`src/rtl/exe_mem_stage_reg.sv`:
```
// EXE->MEM pipeline register. Also holds the architectural NZCV flags
// (C fed back to the ALU) and a retired-instruction counter.
module exe_mem_stage_reg #(
    parameter int DATA_LEN     = 32,
    parameter int REG_ADDR_LEN = 4,
    parameter int CNT_LEN      = 32
) (
    input  logic                    clk,
    input  logic                    rst,
    input  logic                    freeze,
    input  logic                    flush,
    input  logic                    in_valid,
    input  logic                    s_bit,
    input  logic [DATA_LEN-1:0]     alu_res,
    input  logic                    alu_c,
    input  logic                    alu_v,
    input  logic                    alu_z,
    input  logic                    alu_n,
    input  logic [DATA_LEN-1:0]     val_rm,
    input  logic [REG_ADDR_LEN-1:0] dest,
    input  logic                    wb_en,
    input  logic                    mem_r_en,
    input  logic                    mem_w_en,
    output logic                    out_valid,
    output logic [DATA_LEN-1:0]     alu_res_q,
    output logic [DATA_LEN-1:0]     val_rm_q,
    output logic [REG_ADDR_LEN-1:0] dest_q,
    output logic                    wb_en_q,
    output logic                    mem_r_en_q,
    output logic                    mem_w_en_q,
    output logic [3:0]              status,
    output logic                    carry_flag,
    output logic [CNT_LEN-1:0]      retired_cnt
);

    logic                    r_valid;
    logic [DATA_LEN-1:0]     r_alu_res;
    logic [DATA_LEN-1:0]     r_val_rm;
    logic [REG_ADDR_LEN-1:0] r_dest;
    logic                    r_wb_en;
    logic                    r_mem_r_en;
    logic                    r_mem_w_en;
    logic [3:0]              r_status;
    logic [CNT_LEN-1:0]      r_retired_cnt;

    always_ff @(posedge clk) begin
        if (rst) begin
            r_valid       <= 1'b0;
            r_alu_res     <= '0;
            r_val_rm      <= '0;
            r_dest        <= '0;
            r_wb_en       <= 1'b0;
            r_mem_r_en    <= 1'b0;
            r_mem_w_en    <= 1'b0;
            r_status      <= 4'b0000;
            r_retired_cnt <= '0;
        end else if (flush) begin
            // Bubble: data regs keep stale contents, control is cleared.
            r_valid    <= 1'b0;
            r_wb_en    <= 1'b0;
            r_mem_r_en <= 1'b0;
            r_mem_w_en <= 1'b0;
        end else if (!freeze) begin
            r_valid    <= in_valid;
            r_alu_res  <= alu_res;
            r_val_rm   <= val_rm;
            r_dest     <= dest;
            r_wb_en    <= wb_en    & in_valid;
            r_mem_r_en <= mem_r_en & in_valid;
            r_mem_w_en <= mem_w_en & in_valid;
            if (in_valid)
                r_retired_cnt <= r_retired_cnt + 1'b1;
            if (in_valid && s_bit)
                r_status <= {alu_n, alu_z, alu_c, alu_v};
        end
    end

    assign out_valid   = r_valid;
    assign alu_res_q   = r_alu_res;
    assign val_rm_q    = r_val_rm;
    assign dest_q      = r_dest;
    assign wb_en_q     = r_wb_en;
    assign mem_r_en_q  = r_mem_r_en;
    assign mem_w_en_q  = r_mem_w_en;
    assign status      = r_status;
    assign carry_flag  = r_status[1];
    assign retired_cnt = r_retired_cnt;

endmodule
```
`config.mk`:
```
export PLATFORM = ihp-sg13g2
export DESIGN_NAME = exe_mem_stage_reg
export DESIGN_NICKNAME = d
export VERILOG_FILES = /design/src/rtl/exe_mem_stage_reg.sv
export SDC_FILE = /design/constraint.sdc
export NUM_CORES = 1
export LEC_CHECK = 0
export ABC_AREA = 1
export BUFFER_PORTS_ARGS = -buffer_cell sg13g2_buf_2
export CORE_MARGIN = 20
export CORE_UTILIZATION = 45
export CTS_CLUSTER_SIZE = 7
export DETAILED_ROUTE_END_ITERATION = 16
export PLACE_DENSITY_LB_ADDON = 0.05
export SYNTH_ARGS = -nofsm -noshare
export SYNTH_HDL_FRONTEND = slang
export SYNTH_SLANG_ARGS = --single-unit
export TNS_END_PERCENT = 100
```
`constraint.sdc`:
```
create_clock -name clk -period 2 [get_ports clk]
set_input_delay 0.5 -clock clk [delete_from_list [all_inputs] [get_ports clk]]
set_output_delay 0.5 -clock clk [all_outputs]
set_load 0.005 [all_outputs]
```
# Word-level counts from Yosys, hierarchy flattened
# Cells that the tools add are included.
[totals]
regBits = 108
inputBits = 81
output_inout_bits = 109
wordCells = 20
[classes]
add_sub_neg = 1
bitwise_logic = 5
n_reduce_logical = 5
[op_table]
columns = ["op", "n"]
rows = [
  ["adder 32 x 1 -> 32 bit (second input constant)", 1],
  ["AND reduction 3 bit", 2],
  ["bitwise AND 1 bit", 3],
  ["inverter 1 bit", 2],
  ["AND reduction 2 bit", 1],
  ["OR reduction 2 bit", 1],
  ["logical AND 1 bit", 1],
]

# Depth between registers and ports, before layout
[logic_depth]
word_depth = 2
ltp_mapped = 20
ltp_nobuf = 20

# Worst setup path after synthesis
# No wires, ideal clock.
[synth_path]
kind = "input to register"
start = "in freeze"
end = "reg r_retired_cnt[27] (netlist: retired_cnt[27])"
setup_ns = 0.121
arrival_time_ns = 1.839
required_time_ns = 1.879
setup_slack_ns = 0.040
cell_stages = 13
path_buffers = 0
path_cell_list = "nor2_2 nand2_2 nor2_2 nand4_1 nor3_2 nand4_1 nor3_2 nand4_1 nor3_2 inv_1 nor2b_1 nor2_1 nor2_1"
[synth_between]
elab_chain_cells = 2
[synth_rtl]
columns = ["item", "line", "rtl"]
rows = [
  ["start: declaration", "10", "input logic freeze,"],
  ["inverter 1 bit (no line)", "n/a", ""],
  ["AND reduction 3 bit (no line)", "n/a", ""],
  ["end signal: assignment", "72", "r_retired_cnt <= r_retired_cnt + 1'b1;"],
  ["end: declaration", "44", "logic [CNT_LEN-1:0] r_retired_cnt;"],
]
# Every way passes these cells.
# A chain may end at the register's enable or synchronous reset.

# Worst setup path in the final report
[layout_path]
start = "reg r_retired_cnt[1] (netlist: retired_cnt[1])"
end = "reg r_retired_cnt[15] (netlist: retired_cnt[15])"
[layout_between]
elab_chain_cells = 1
[layout_rtl]
columns = ["item", "line"]
rows = [
  ["adder 32 x 1 -> 32 bit", "72"],
]
# Every way passes these cells.

==> summary.txt <==
Setup path
  – Critical path fanouts, max: 4
  – Setup crit end kind: flop
  – WP data arrival: slightly below 2 ns
  – Most used cell, CP: inv_1
  – Critical path's slowest cell: dfrbpq_1
  – Biggest cell delay along the critical path: around 0.21 ns
  – Worst Path Required: approximately 2.2 ns
  – CP startpoint kind: flop
  – Worst path cell trace: nand3_1 > nor2_2 > buf_1 > nand2_1 > inv_1 > nand2_1 > inv_1 > nand2_1 > inv_1 > nand3_1 > nand3b_1 > inv_1 > nand2_1 > inv_1 > nand3_1 > inv_1 > nand2_1 > nor2b_1 > nor2_1 > nor3_1
  – R2R Setup Slk: about 0.26 ns
  – CP bufs+invs: 7
  – CP delay by family, top: simple AND/OR/NAND/NOR gates
  – Setup CP Type: reg2reg

Power
  – Leak Pwr: approximately 460 nW
  – Max VDD drop: around 0.0052 V
  – Overall power: ~4.5 mW
  – Power Density: between 300 and 400 nW/um^2

Detailed routing
  – Vias: roughly 4100
  – Initial drt markers: ~160
  – DRT antenna net count: 0
  – WL/cell: approximately 22 um
  – DRC: 0
  – Final wirelength: approximately 19000 um
  – Vias/cell: 4.77
  – 1st-pass router iterations: 4

Synthesis
  – Post-synth design cell area: 8460 um^2
  – Yosys top cell area share: 62.5%
  – Top-count cell post-synth: dfrbpq_1
  – Synth area leader: dfrbpq_1
  – Seq cells post-synth: 108
  – Top FF cell, synth: dfrbpq_1
  – Seq/Total Area, Yosys: between 60 and 70%
  – Synth Area per Inst: between 15 and 20 um^2
  – Top post-synthesis cells by count: dfrbpq_1 (108), inv_1 (103), a21oi_1 (76)
  – Synth Warn #: 1
  – Top cells by area, synth: dfrbpq_1 (63%), a21oi_1 (8.1%), o21ai_1 (7.9%)
  – Post-Syn Instances: 509
  – Post-synth cell types: 19

Job
  – Max cap viols: 0

Placement
  – IO Port Bufs: 189
  – DP Area: 11200 um^2
  – Dpl hpwl: roughly 16000 um
  – Routability-driven placement congestion ratio: ~0.60

Clock tree
  – Clk buf depth: 2
  – H-Tree Depth: 4
  – Root buffer cell: buf_4
  – Setup bufs post-CTS: 0
  – CTS tree: done
  – # clock sinks: about 110
  – Post-CTS Resized: 0
  – Hold Buf Count CTS: 0
  – TritonCTS buffer count: 17
  – Worst-path clk slew: 0.04 ns
  – Clock Latency Late Sink: roughly 0.33 ns

Timing
  – Slew Limit Fails: 0
  – Fin crit share: 87.2%
  – Worst-Margin Slew: around 0.19 ns
  – Rel. slew slack: about 90%
  – Setup violations, final: 0
  – Hold Vio Cnt, Final: 0
  – Max-fanout violation count: 1
  – Final min period: approximately 1.7 ns
  – Peak Freq: ~570 MHz
  – RSZ-0062 raised after global routing: false
  – Layout Skew: between 0.002 and 0.003 ns

Global route
  – Total track usage: under 10%
  – First-pass GRT wire length: around 28000 um
  – Vias in the first global route: 4341
  – Largest net degree at the start of global routing: 17
  – Grt total ovfl: 0
  – Initial antenna violation count: 0

Floorplan
  – Starting Density: about 47%
  – Die area: 31400 um^2
  – # Taps: 0
  – Row cnt: 35
  – Core area: ~18000 um^2
  – Die Wd: 177 um
  – Height of the die: 177 um
  – I/O pin total: 190

Layout
  – Layout Utilization: between 60% and 70%
  – Final Cell Area: ~12000 um^2
  – Antenna diodes: 0
  – Post-layout nets: approximately 930
  – Proportion of layout cells with a drive suffix above 1: about a quarter
  – Layout area overhead: 36.9%

Status
  – Failing checks: max-fanout violations
  – Outcome: finished with violations

Min path
  – Worst Hold Class: reg2reg
-- state kept, by name, indices dropped and copies added (netlist names) --
register / flops
status: 4
retired_cnt: 32
wb_en_q: 1
dest_q: 4
mem_r_en_q: 1
out_valid: 1
mem_w_en_q: 1
alu_res_q: 32
val_rm_q: 32
-- cells in the final DEF (no fill, tap or decap), types with 4 or more instances in the layout --
master	Yosys	final
buf_2	0	190
dfrbpq_1	108	108
tiehi	1	108
inv_1	103	107
a21oi_1	76	76
o21ai_1	74	74
buf_1	28	54
nor3_1	35	35
nor2_1	33	33
nand2_1	18	18
buf_8	0	17
nand4_1	7	7
nor2b_1	6	6
nand3_1	4	4
and2_1	4	4
-- cell families (layout without fill, tap and decap cells) --
logic type	Yosys count	in the layout	share of synthesized area, %
DFF	108	108	62.5
AOI/OAI and AO/OA	153	153	16.5
other	1	108	0.0858
and+or+nand+nor	116	116	11.9
buffers and inverters	131	369	9.03
-- through the flow --
step / setup slack, ns / hold WS [ns] / instances / setup TNS (ns)
5_1_grt: 0.0266 / 0.297 / 854 / 0
4_1_cts: 0.255 / 0.298 / 854 / 0
3_3_place_gp: 0.0370 / 0.274 / 833 / 0
2_1_floorplan: 0.0401 / 0.271 / 616 / 0
3_5_place_dp: -0.0376 / 0.286 / 833 / -0.0600
6_report: 0.257 / 0.292 / 854 / 0
-- power by group --
| part | switching, mW | internal, mW | total [mW] |
|---|---|---|---|
| Clock | 0.508 | 0.610 | 1.12 |
| Sequential | 0.0308 | 3.03 | 3.06 |
| Combinational | 0.156 | 0.129 | 0.285 |
-- metal layers --
metal	track usage, %	wire, um	vias to the layer above
Metal1	-	-	2309
Metal2	19.7	9950	1741
Metal3	13.2	8620	26
Metal4	0	171	0
Metal5	0	0	-
-- worst paths after layout --
check,from,to,depth (start not counted)
max,retired_cnt[1],retired_cnt[15],20
min,retired_cnt[31],retired_cnt[31],1
max reg2reg,retired_cnt[1],retired_cnt[15],20
min reg2reg,retired_cnt[31],retired_cnt[31],1
-- layout make-up --
class | instances | area, um^2
sequential | 108 | 5290
clock buffer | 17 | 392
inverter | 103 | 561
tie | 108 | 784
multi-input combinational | 269 | 2400
fill | 979 | 6510
timing repair buffer | 245 | 2140
clock inverter | 4 | 21.8
Power figures use the tool's default switching activity.
